<file path="src/rtl/nn_accel_pkg.sv">
// rtl/nn_accel_pkg.sv - shared fixed-point constants and state/mode types for the neuron datapath
package nn_accel_pkg;

  localparam int DATA_W = 16;
  localparam int FRAC_W = 8;

  // +1.0 and -1.0 in Q8.8
  localparam logic [DATA_W-1:0] ONE_FX     = 16'h0100;
  localparam logic [DATA_W-1:0] NEG_ONE_FX = 16'hFF00;

  typedef enum logic [1:0] {
    ACT_RELU  = 2'd0,
    ACT_SIGN  = 2'd1,
    ACT_IDENT = 2'd2
  } act_mode_t;

  typedef enum logic [1:0] {
    IDLE  = 2'd0,
    ACCUM = 2'd1,
    ACT   = 2'd2,
    HOLD  = 2'd3
  } acc_state_t;

endpackage

</file>
<file path="src/rtl/sat_act_unit.sv">
// rtl/sat_act_unit.sv - combinational saturation of the wide accumulator plus activation
//   acc   : signed ACC_W accumulator value
//   value : saturated, activated DATA_W result (signed Q format)
//   sat   : high when acc was outside the DATA_W signed range
module sat_act_unit #(
  parameter int ACC_W    = 24,
  parameter int DATA_W   = 16,
  parameter int FRAC_W   = 8,
  parameter int ACT_MODE = 0
) (
  input  logic [ACC_W-1:0]  acc,
  output logic [DATA_W-1:0] value,
  output logic              sat
);
  import nn_accel_pkg::*;

  localparam logic signed [ACC_W-1:0] MAX_ACC = {{(ACC_W-DATA_W+1){1'b0}}, {(DATA_W-1){1'b1}}};
  localparam logic signed [ACC_W-1:0] MIN_ACC = {{(ACC_W-DATA_W+1){1'b1}}, {(DATA_W-1){1'b0}}};
  localparam logic [DATA_W-1:0] ONE_V     = DATA_W'(1) << FRAC_W;
  localparam logic [DATA_W-1:0] NEG_ONE_V = ~ONE_V + DATA_W'(1);
  localparam act_mode_t MODE = act_mode_t'(ACT_MODE[1:0]);

  logic [DATA_W-1:0] clamped;

  always_comb begin
    clamped = acc[DATA_W-1:0];
    sat     = 1'b0;
    if ($signed(acc) > MAX_ACC) begin
      clamped = {1'b0, {(DATA_W-1){1'b1}}};
      sat     = 1'b1;
    end else if ($signed(acc) < MIN_ACC) begin
      clamped = {1'b1, {(DATA_W-1){1'b0}}};
      sat     = 1'b1;
    end

    value = clamped;
    case (MODE)
      ACT_RELU: if (clamped[DATA_W-1]) value = '0;
      ACT_SIGN: value = clamped[DATA_W-1] ? NEG_ONE_V : ONE_V;
      default:  value = clamped;
    endcase
  end

endmodule

</file>
<file path="src/rtl/neuron_accumulator.sv">
// rtl/neuron_accumulator.sv - accumulates NUM_CHUNKS partial sums plus bias, saturates, activates
//   clk, rst            : clock, asynchronous active-high reset
//   psum_in/valid/ready : partial-sum stream from the adder tree
//   bias                : signed bias, taken with the first chunk of a neuron
//   neuron_out/valid/ready : activated result handshake to the output buffer
//   sat                 : result was clamped (qualified by neuron_valid)
//   chunk_cnt           : chunks accepted for the neuron in progress
module neuron_accumulator #(
  parameter int DATA_W     = nn_accel_pkg::DATA_W,
  parameter int FRAC_W     = nn_accel_pkg::FRAC_W,
  parameter int ACC_W      = 24,
  parameter int NUM_CHUNKS = 49,
  parameter int ACT_MODE   = 0
) (
  input  logic                              clk,
  input  logic                              rst,
  input  logic [DATA_W-1:0]                 psum_in,
  input  logic                              psum_valid,
  output logic                              psum_ready,
  input  logic [DATA_W-1:0]                 bias,
  output logic [DATA_W-1:0]                 neuron_out,
  output logic                              neuron_valid,
  input  logic                              neuron_ready,
  output logic                              sat,
  output logic [$clog2(NUM_CHUNKS+1)-1:0]   chunk_cnt
);
  import nn_accel_pkg::*;

  localparam int CNT_W = $clog2(NUM_CHUNKS+1);

  acc_state_t        state, next_state;
  logic [ACC_W-1:0]  acc;
  logic [ACC_W-1:0]  psum_ext;
  logic [ACC_W-1:0]  bias_ext;
  logic [DATA_W-1:0] act_value;
  logic              act_sat;
  logic              accept;
  logic              last_chunk;

  assign psum_ext   = {{(ACC_W-DATA_W){psum_in[DATA_W-1]}}, psum_in};
  assign bias_ext   = {{(ACC_W-DATA_W){bias[DATA_W-1]}}, bias};
  assign accept     = psum_valid && psum_ready;
  // true when the chunk being accepted is the final one of the neuron
  assign last_chunk = (chunk_cnt == CNT_W'(NUM_CHUNKS-1));

  sat_act_unit #(
    .ACC_W    (ACC_W),
    .DATA_W   (DATA_W),
    .FRAC_W   (FRAC_W),
    .ACT_MODE (ACT_MODE)
  ) u_sat_act (
    .acc   (acc),
    .value (act_value),
    .sat   (act_sat)
  );

  always_comb begin
    next_state = state;
    psum_ready = 1'b0;
    case (state)
      IDLE: begin
        psum_ready = 1'b1;
        if (accept) next_state = (NUM_CHUNKS == 1) ? ACT : ACCUM;
      end
      ACCUM: begin
        psum_ready = 1'b1;
        if (accept && last_chunk) next_state = ACT;
      end
      ACT:  next_state = HOLD;
      HOLD: if (neuron_ready) next_state = IDLE;
      default: next_state = IDLE;
    endcase
  end

  always_ff @(posedge clk or posedge rst) begin
    if (rst) begin
      state        <= IDLE;
      acc          <= '0;
      chunk_cnt    <= '0;
      neuron_out   <= '0;
      neuron_valid <= 1'b0;
      sat          <= 1'b0;
    end else begin
      state <= next_state;
      case (state)
        IDLE: if (accept) begin
          acc       <= bias_ext + psum_ext;
          chunk_cnt <= CNT_W'(1);
        end
        ACCUM: if (accept) begin
          acc       <= acc + psum_ext;
          chunk_cnt <= chunk_cnt + CNT_W'(1);
        end
        ACT: begin
          neuron_out   <= act_value;
          sat          <= act_sat;
          neuron_valid <= 1'b1;
        end
        HOLD: if (neuron_ready) begin
          neuron_valid <= 1'b0;
          chunk_cnt    <= '0;
        end
        default: ;
      endcase
    end
  end

endmodule

</file>
<file path="config.mk">
export PLATFORM = asap7
export DESIGN_NAME = neuron_accumulator
export DESIGN_NICKNAME = d
export VERILOG_FILES = /design/src/rtl/nn_accel_pkg.sv /design/src/rtl/sat_act_unit.sv /design/src/rtl/neuron_accumulator.sv
export SDC_FILE = /design/constraint.sdc
export NUM_CORES = 1
export LEC_CHECK = 0
export BUFFER_PORTS_ARGS = -buffer_cell BUFx2_ASAP7_75t_R
export CAP_MARGIN = 20
export CORE_ASPECT_RATIO = 0.8
export CORE_MARGIN = 1.2
export CORE_UTILIZATION = 55
export CORNER = WC
export CTS_CLUSTER_SIZE = 40
export DETAILED_ROUTE_END_ITERATION = 7
export PLACE_DENSITY = 0.74
export SKIP_LAST_GASP = 1
export SLEW_MARGIN = 20
export SYNTH_ARGS = -nofsm -noshare
export SYNTH_HDL_FRONTEND = slang
export SYNTH_SLANG_ARGS = --single-unit
</file>
<file path="constraint.sdc">
# times in ps, capacitances in fF
create_clock -name clk -period 2290 [get_ports clk]
set_input_delay 458 -clock clk [delete_from_list [all_inputs] [get_ports clk]]
set_output_delay 458 -clock clk [all_outputs]
set_load 5 [all_outputs]
</file>
==> impl_metrics.py, run 1 <==
metrics = {
    "logic_synthesis": {
        "syn_area_sq_um": 77.7,
        "synth.distinct_cells": 49,
        "synth_flop_cell": "DFFASRHQNx1",
        "synth.ff_latch_count": 49,
        "synth-seq-area-share_pct": 23.9,
        "ys_warn_count": 1,
        "syn_avg_cell_area_sq_um": 0.126,
        "synthArstFlopShare_pct": 100,
        "syn_inst": 618,
    },
    "finish": {
        "final_util_pct": 61.6,
        "num-nets-final": 731,
        "syn_to_final_growth_pct": 7.58,
        "final_cells": 769,
        "final_cell_mix": "INVx1 (67), BUFx2 (63), AO21x1 (54)",
        "antenna_cells": 0,
        "drive_gt1_share_pct": 41.4,
        "final_cell_area_sq_um": 83.6,
        "mostFrequentLayoutCell": "INVx1",
    },
    "timing": {
        "tns_ps": 0,
        "rsz0062_at_grt": "no",
        "hold_slack_ps": 94.3,
        "finClkSkew_ps": 5.31,
        "final-hold-violation-count": 0,
        "relSlewSlack_pct": 31.4,
        "finalSetupViolations": 0,
        "tightest_slew_ps": 220,
        "max_clock_freq_mhz": 942,
        "period_share_pct": 46.4,
        "layout_min_cycle_time_ps": 1062,
        "report.final.slew_viol_count": 0,
        "setup_slack_ps": 1228,
    },
    "drt": {
        "vias": 6096,
        "drt-total-wl_microns": 1700,
        "vias_per_cell": 7.93,
        "first_pass_iters": 3,
        "drt-initial-drc-count": 183,
        "route.detailed.drc": 0,
        "postRouteAntennaNets": 0,
        "wl_per_cell_microns": 2.21,
    },
    "cts": {
        "clock-sinks": 49,
        "clock_path_buffers": 2,
        "h-tree-depth": 2,
        "cts-resized-gates": 0,
        "cts_tree": "done",
        "clock_latency_ps": 87,
        "cts_setup_buffers": 0,
        "cts_hold_buf": 0,
        "cts_root_buf": "BUFx4",
        "path_clk_slew_ps": 42,
        "cts_buffers": 5,
    },
    "power_and_ir_drop": {
        "switching_share_pct": 45.4,
        "power.total_mw": 0.171,
        "p_sw_mw": 0.0777,
        "internal-power_mw": 0.0926,
        "ir_drop_v": 0.000739,
        "power.density_nw_per_um2": 2050,
        "clock_power_share_pct": 6.9,
        "p_seq_share_pct": 26.0,
        "p_leak_nw": 828,
        "pwr-share-comb_pct": 67.1,
    },
    "worst_setup_path": {
        "crit_path_max_fanout": 12,
        "r2r_slack_ps": 1677,
        "cp-end-kind": "register",
        "crit_type": "input pin to register",
        "cp.arrival_ps": 1121,
        "cp.required_ps": 2349,
        "max_stage_delay_ps": 71,
        "cp_num_buf_inv": 1,
        "reg2reg_to": "acc[16]",
        "cp_common_cell": "AO21x1",
        "r2r_start": "acc[0]",
        "r2r_cells": 11,
        "startpoint_type": "input pin",
        "cp_slowest_cell": "AOI21x1",
        "path_cells": "BUFx2 > AO221x1 > OA21x2 > AO32x1 > AO21x1 > AO21x1 > AO21x1 > MAJx2 > MAJx2 > FAx1 > AOI21x1 > AND3x1 > OA211x2 > NOR2x1 > AND2x2",
        "cpLargestDelayFamily": "compound AO/OA/AOI/OAI gates",
    },
    "global_route": {
        "first_global_vias": 5491,
        "gr-usage-all-layers_pct": 10.2,
        "grt_pass1_wl_microns": 2680,
        "grt.overflow.total": 0,
        "grt_max_degree": 33,
    },
    "die": {
        "start_util_pct": 57.2,
        "ioPinCount": 61,
        "fp.coreArea_sq_um": 136,
        "die_area_sq_um": 204,
        "num_rows": 38,
        "die_w_microns": 15.7,
        "die_h_microns": 13.0,
    },
    "placement": {
        "dpl.cell_count": 761,
        "gp_congestion": 0.608,
        "placed_area_sq_um": 82.7,
        "detailed_place_hpwl_microns": 1350,
        "io_buffer_count": 59,
        "post-place-ws_ps": 1139,
    },
    "worst_hold_path": {
        "hold_class": "register to register",
        "hold_depth": 1,
        "hp-start": "acc[5]",
        "hold_end": "acc[5]",
    },
    "job": {
        "drv_cap": 0,
    },
    "status": {
        "status": "finished clean",
    },
}
## metal layers
metal	global-route usage (%)	wire length, microns	up-vias	part of all wire [%]
M6	0	0	0	0
M1	-	-	2270	-
M3	19.3	770	441	45
M4	2.91	242	34	14
M7	0	0	-	0
M2	25.6	655	3351	39
M5	1.79	30	0	1.8
## kinds of logic (layout without fill, tap and decap cells)
kind of cell	after synthesis	after routing	synth area share [%]
flops	49	49	23.9
compound gates	205	205	30.9
xor+xnor	55	55	11.4
fa+ha+maj	18	18	3.32
simple gates	177	177	21.5
other cells	2	50	0.113
buf+inv	112	139	8.87
## power by group through the flow
stage                     logic (mW)  registers (mW)  clock network (mW)
after floorplan                0.107          0.0387                   0
after global placement         0.112          0.0445                   0
after detailed placement       0.114          0.0448                   0
after CTS                      0.114          0.0442              0.0119
after global routing           0.120          0.0451              0.0125
final                          0.115          0.0444              0.0118
## cells in the mapped netlist, types with 4 or more instances
cell | instances | area, sq um
BUFx2 | 28 | 2.04
OR2x2 | 8 | 0.700
BUFx8 | 4 | 0.700
NAND3x1 | 4 | 0.642
OR2x4 | 5 | 0.583
OAI21x1 | 11 | 1.28
MAJx2 | 15 | 1.97
AND3x1 | 26 | 2.27
OR3x1 | 22 | 1.92
AND4x1 | 12 | 1.22
AO221x1 | 8 | 1.17
NOR2x1 | 10 | 0.875
AOI22x1 | 7 | 1.02
INVx1 | 68 | 2.97
DFFASRHQNx1 | 49 | 18.6
AO22x1 | 8 | 1.05
NAND2x1 | 29 | 2.54
AO21x1 | 54 | 4.72
AO32x1 | 8 | 0.933
XNOR2x2 | 36 | 5.77
XOR2x2 | 17 | 2.73
AOI21x1 | 17 | 1.98
OA31x2 | 4 | 0.875
OA21x2 | 31 | 3.16
OA211x2 | 41 | 4.78
BUFx3 | 7 | 0.612
AOI211x1 | 4 | 0.700
NOR3x1 | 4 | 0.642
AND2x2 | 45 | 3.94
## how the worst max path moves through the flow
stage / to / cells past startpoint / startpoint / slack (ps)
floorplan: acc[23] / 15 / psum_in[2] / 1179
global placement: acc[20] / 15 / psum_in[2] / 1147
detailed placement: acc[20] / 15 / psum_in[2] / 1139
CTS: acc[20] / 15 / psum_in[2] / 1234
global route: acc[20] / 15 / psum_in[2] / 1214
finish: acc[20] / 15 / psum_in[2] / 1228
## layout make-up
class / instances / area, sq um
Timing Repair Buffer: 62 / 4.52
Clock inverter: 1 / 0.117
Sequential cell: 49 / 18.6
Fill cell: 755 / 52.1
Tap cell: 76 / 2.22
Tie cell: 50 / 2.19
Clock buffer: 7 / 0.787
Multi-Input combinational cell: 455 / 52.2
Inverter: 69 / 3.05
## flip-flops by register name, indices dropped and copies added (netlist names)
signal        cells
acc              24
neuron_out       15
chunk_cnt         6
state             2
neuron_valid      1
sat               1
Power figures use the tool's default switching activity.
==> inputs of run 2 (changes only) <==
Settings changed: PLACE_DENSITY 0.74 to 0.77.
Clock period 2290 ps to 880 ps, I/O delays scaled along.
==> run 2 against run 1 <==
Die area stayed put. Register-to-register slack lost 1400 ps. Clock skew up 2.3 ps. Count of clock-buffer cells in the layout shrank 2. Final cell count grew 0.65%. Routed wire length is 1.8% lower. Largest power group unchanged. Highest routed layer unchanged.
==> impl_metrics.py, run 2 (same netlist as run 1, synthesis figures left out) <==
metrics = {
    "drt": {
        "route.detailed.drc": 0,
        "wl_per_cell_microns": 2.16,
        "vias_per_cell": 7.87,
        "vias": 6092,
        "drt-total-wl_microns": 1670,
        "drt-initial-drc-count": 203,
        "postRouteAntennaNets": 0,
        "first_pass_iters": 4,
    },
    "die": {
        "die_h_microns": 13.0,
        "num_rows": 38,
        "die_w_microns": 15.7,
        "fp.coreArea_sq_um": 136,
        "start_util_pct": 57.2,
        "die_area_sq_um": 204,
        "ioPinCount": 61,
    },
    "global_route": {
        "use_m2_pct": 24.8,
        "grt.overflow.total": 0,
        "gr-usage-all-layers_pct": 9.92,
        "first_global_vias": 5357,
        "grtUsagem4_pct": 2.89,
        "busiest_layer": "M2",
        "grt_pass1_wl_microns": 2630,
        "grt.m3_usage_pct": 19.1,
        "grt_max_degree": 32,
    },
    "finish": {
        "antenna_cells": 0,
        "final_util_pct": 61.8,
        "largest-register": "acc",
        "largest_reg_flops": 24,
        "drive_gt1_share_pct": 41.8,
        "top_regs": "acc (24), neuron_out (15), chunk_cnt (6)",
        "final_cell_mix": "INVx1 (67), BUFx2 (67), AO21x1 (54)",
        "final_cell_area_sq_um": 83.8,
        "num-nets-final": 736,
        "fillers": 795,
        "final_cells": 774,
        "syn_to_final_growth_pct": 7.88,
    },
    "timing": {
        "tns_ps": 0,
        "rsz0062_at_grt": "no",
        "setup_slack_ps": 125,
        "finalSetupViolations": 0,
        "max_clock_freq_mhz": 1320,
        "final-hold-violation-count": 0,
        "layout_min_cycle_time_ps": 755,
        "tightest_slew_ps": 219,
        "relSlewSlack_pct": 31.7,
        "finClkSkew_ps": 7.63,
        "period_share_pct": 85.8,
        "report.final.slew_viol_count": 0,
    },
    "power_and_ir_drop": {
        "p_leak_nw": 830,
        "power.density_nw_per_um2": 5250,
        "ir_drop_v": 0.00168,
    },
    "job": {
        "drv_cap": 0,
    },
    "placement": {
        "io_buffer_count": 59,
        "dpl.cell_count": 766,
        "post-place-ws_ps": 31.2,
        "gp_congestion": 0.593,
        "placed_area_sq_um": 83.1,
        "detailed_place_hpwl_microns": 1340,
    },
    "worst_setup_path": {
        "crit_type": "input pin to register",
        "cp.required_ps": 939,
        "critPathLaunch": "psum_in[1]",
        "r2r_slack_ps": 265,
        "r2r_cells": 11,
        "startpoint_type": "input pin",
        "cp.arrival_ps": 813,
        "reg2reg_to": "acc[12]",
        "endpoint": "acc[23]",
        "r2r_start": "acc[0]",
        "cp-end-kind": "register",
        "crit_path_max_fanout": 7,
    },
    "cts": {
        "cts_hold_buf": 0,
        "clock_path_buffers": 2,
        "cts_tree": "done",
        "clock_latency_ps": 89,
        "h-tree-depth": 2,
        "cts_buffers": 5,
        "cts_setup_buffers": 0,
        "path_clk_slew_ps": 45,
        "cts-resized-gates": 0,
        "clock-sinks": 49,
        "cts_root_buf": "BUFx4",
    },
    "worst_hold_path": {
        "hold_class": "register to register",
    },
    "status": {
        "status": "finished clean",
    },
}
## run 2: report_power, final
| part | internal, mW | switching [mW] |
|---|---|---|
| clock | 0.00958 | 0.0183 |
| combinational | 0.145 | 0.151 |
| sequential | 0.0826 | 0.0329 |
| total | 0.237 | 0.202 |
## run 2: final cells by class
| cell class | count | area (sq um) | share of cell area [%] |
|---|---|---|---|
| timing repair buffer | 67 | 4.88 | 5.83 |
| clock inverter | 3 | 0.262 | 0.313 |
| sequential | 49 | 18.6 | 22.2 |
| tap | 76 | 2.22 | 2.64 |
| multi-input combinational | 455 | 52.2 | 62.2 |
| clock buffer | 5 | 0.510 | 0.609 |
| tie | 50 | 2.19 | 2.61 |
| inverter | 69 | 3.05 | 3.63 |
## run 2: worst min-delay path by stage
stage               startpoint      end  depth (start not counted)  slack [ps]
floorplan              acc[10]  acc[10]                          1          91
global placement        acc[5]   acc[5]                          1          93
detailed placement     acc[10]  acc[10]                          1          96
CTS                    acc[10]  acc[10]                          1          95
global route           acc[10]  acc[10]                          1          98
finish                  acc[5]   acc[5]                          1          95
## run 2: critical path, stage by stage
cell and delay [ps]:
BUFx2 38, AO21x1 38, OA21x2 41, AO32x1 50, AO21x1 45, AO21x1 42
AO21x1 42, MAJx2 46, MAJx2 47, FAx1 44, AO21x1 75, OR2x4 59
AO221x1 28, OA211x2 39
## run 2: routing by layer
| layer | vias up | wire [microns] |
|---|---|---|
| M1 | 2279 | - |
| M2 | 3342 | 639 |
| M3 | 441 | 755 |
| M4 | 30 | 243 |
| M5 | 0 | 30 |
| M6 | 0 | 0 |
| M7 | - | 0 |
## run 2: through the flow
step	power, mW	hold WS, ps
final	0.440	94.9
after global routing	0.457	97.7
after CTS	0.438	95.2
after detailed placement	0.411	95.9
after global placement	0.406	93.2
after floorplan	0.378	90.6
==> inputs of run 3 (changes only) <==
Settings changed: CORE_UTILIZATION 55 to 45, PLACE_DENSITY 0.77 to 0.65.
==> run 3 against run 2 <==
Global-route usage decreased by 1.2 points. Largest cell class unchanged. Sequential share of layout area decreased by 0.15 points. Die area increased by 18%. Sequential power about the same. Critical path type unchanged.
==> impl_metrics.py, run 3 (same netlist as run 1, synthesis figures left out) <==
metrics = {
    "status": {
        "status": "finished clean",
    },
    "die": {
        "die_area_sq_um": 242,
        "die_h_microns": 14.2,
        "die_w_microns": 17.1,
        "ioPinCount": 61,
        "start_util_pct": 46.8,
        "num_rows": 42,
        "fp.coreArea_sq_um": 166,
    },
    "drt": {
        "vias": 6078,
        "first_pass_iters": 4,
        "route.detailed.drc": 0,
        "vias_per_cell": 7.74,
        "drt-initial-drc-count": 160,
        "wl_m2_microns": 709,
        "wl_m4_microns": 208,
        "wl_per_cell_microns": 2.21,
        "top_layer_used": "M5",
        "drt-total-wl_microns": 1740,
        "postRouteAntennaNets": 0,
        "m3WireLength_microns": 782,
    },
    "timing": {
        "rsz0062_at_grt": "no",
        "tns_ps": 0,
        "final-hold-violation-count": 0,
        "setup_slack_ps": 114,
        "tightest_slew_ps": 201,
        "finClkSkew_ps": 7.47,
        "max_clock_freq_mhz": 1310,
        "report.final.slew_viol_count": 0,
        "layout_min_cycle_time_ps": 766,
        "period_share_pct": 87.0,
        "hold_slack_ps": 92.9,
        "finalSetupViolations": 0,
        "relSlewSlack_pct": 37.2,
    },
    "power_and_ir_drop": {
        "power.total_mw": 0.444,
        "ir_drop_v": 0.00214,
        "p_leak_nw": 840,
        "power.density_nw_per_um2": 5260,
    },
    "finish": {
        "antenna_cells": 0,
        "largest_reg_flops": 24,
        "largest-register": "acc",
        "syn_to_final_growth_pct": 8.61,
        "mostFrequentLayoutCell": "BUFx2",
        "final_cells": 785,
        "top_regs": "acc (24), neuron_out (15), chunk_cnt (6)",
        "final_cell_mix": "BUFx2 (68), INVx1 (67), AO21x1 (54)",
        "num-nets-final": 739,
        "drive_gt1_share_pct": 42.1,
    },
    "global_route": {
        "gr-usage-all-layers_pct": 8.69,
        "grt_max_degree": 28,
        "first_global_vias": 5323,
        "grt_pass1_wl_microns": 2690,
        "grt.overflow.total": 0,
    },
    "placement": {
        "io_buffer_count": 59,
        "dpl.cell_count": 775,
        "gp_congestion": 0.599,
        "detailed_place_hpwl_microns": 1380,
        "post-place-ws_ps": 21.6,
    },
    "worst_setup_path": {
        "cpLargestDelayFamily": "compound AO/OA/AOI/OAI gates",
        "crit_path_max_fanout": 10,
        "cp_slowest_cell": "AOI21x1",
        "crit_type": "input pin to register",
        "r2r_slack_ps": 262,
        "cp.required_ps": 938,
        "cp_common_cell": "AO21x1",
        "max_stage_delay_ps": 60,
        "cp.arrival_ps": 824,
        "path_cells": "BUFx2 > AO221x1 > OA21x2 > AO32x1 > AO21x1 > AO21x1 > AO21x1 > MAJx2 > MAJx2 > FAx1 > AOI21x1 > AND3x1 > OA211x2 > NOR2x1 > AND2x2",
        "cp_num_buf_inv": 1,
        "startpoint_type": "input pin",
        "cp-end-kind": "register",
    },
    "cts": {
        "cts_setup_buffers": 0,
        "clock_path_buffers": 2,
        "cts-resized-gates": 0,
        "h-tree-depth": 2,
        "cts_buffers": 5,
        "cts_tree": "done",
        "clock-sinks": 49,
        "path_clk_slew_ps": 47,
        "cts_hold_buf": 0,
        "cts_root_buf": "BUFx4",
        "clock_latency_ps": 89,
    },
    "worst_hold_path": {
        "hold_class": "register to register",
    },
    "job": {
        "drv_cap": 0,
    },
}
==> run 3: per-stage QoR <==
step           instance area, sq um  util (%)
2_1_floorplan                  79.8         -
3_3_place_gp                   83.4      50.2
3_5_place_dp                   83.4      50.2
4_1_cts                        84.1      50.7
5_1_grt                        84.4      50.9
6_report                       84.4      50.9
==> run 3: power breakdown <==
| group | internal (mW) | total [mW] | switching (mW) |
|---|---|---|---|
| registers | 0.0826 | 0.116 | 0.0329 |
| clock network | 0.00959 | 0.0283 | 0.0187 |
| logic | 0.147 | 0.300 | 0.152 |
| total | 0.240 | 0.444 | 0.203 |
==> run 3: area by class of cell <==
cell class | instances | area (sq um)
clock buffer | 5 | 0.510
inverter | 69 | 3.05
sequential | 49 | 18.6
tap | 84 | 2.45
timing repair buffer | 70 | 5.22
tie | 50 | 2.19
multi-input combinational | 455 | 52.2
fill | 907 | 81.5
clock inverter | 3 | 0.262
==> run 3: final timing paths <==
check	start	to	depth (start not counted)
max in group asynchronous	rst	acc[2]	3
worst min register to register	acc[10]	acc[10]	1
worst max-delay path	psum_in[2]	acc[20]	15
worst max register to register	acc[0]	acc[22]	11
worst min-delay path	acc[10]	acc[10]	1
min in group asynchronous	rst	neuron_out[3]	2
==> run 3: per-layer routing <==
layer / up-vias / global-route usage [%]
M4: 30 / 2.07
M7: - / 0
M5: 0 / 1.85
M6: 0 / 0
M2: 3390 / 22.7
M3: 373 / 15.8
M1: 2285 / -
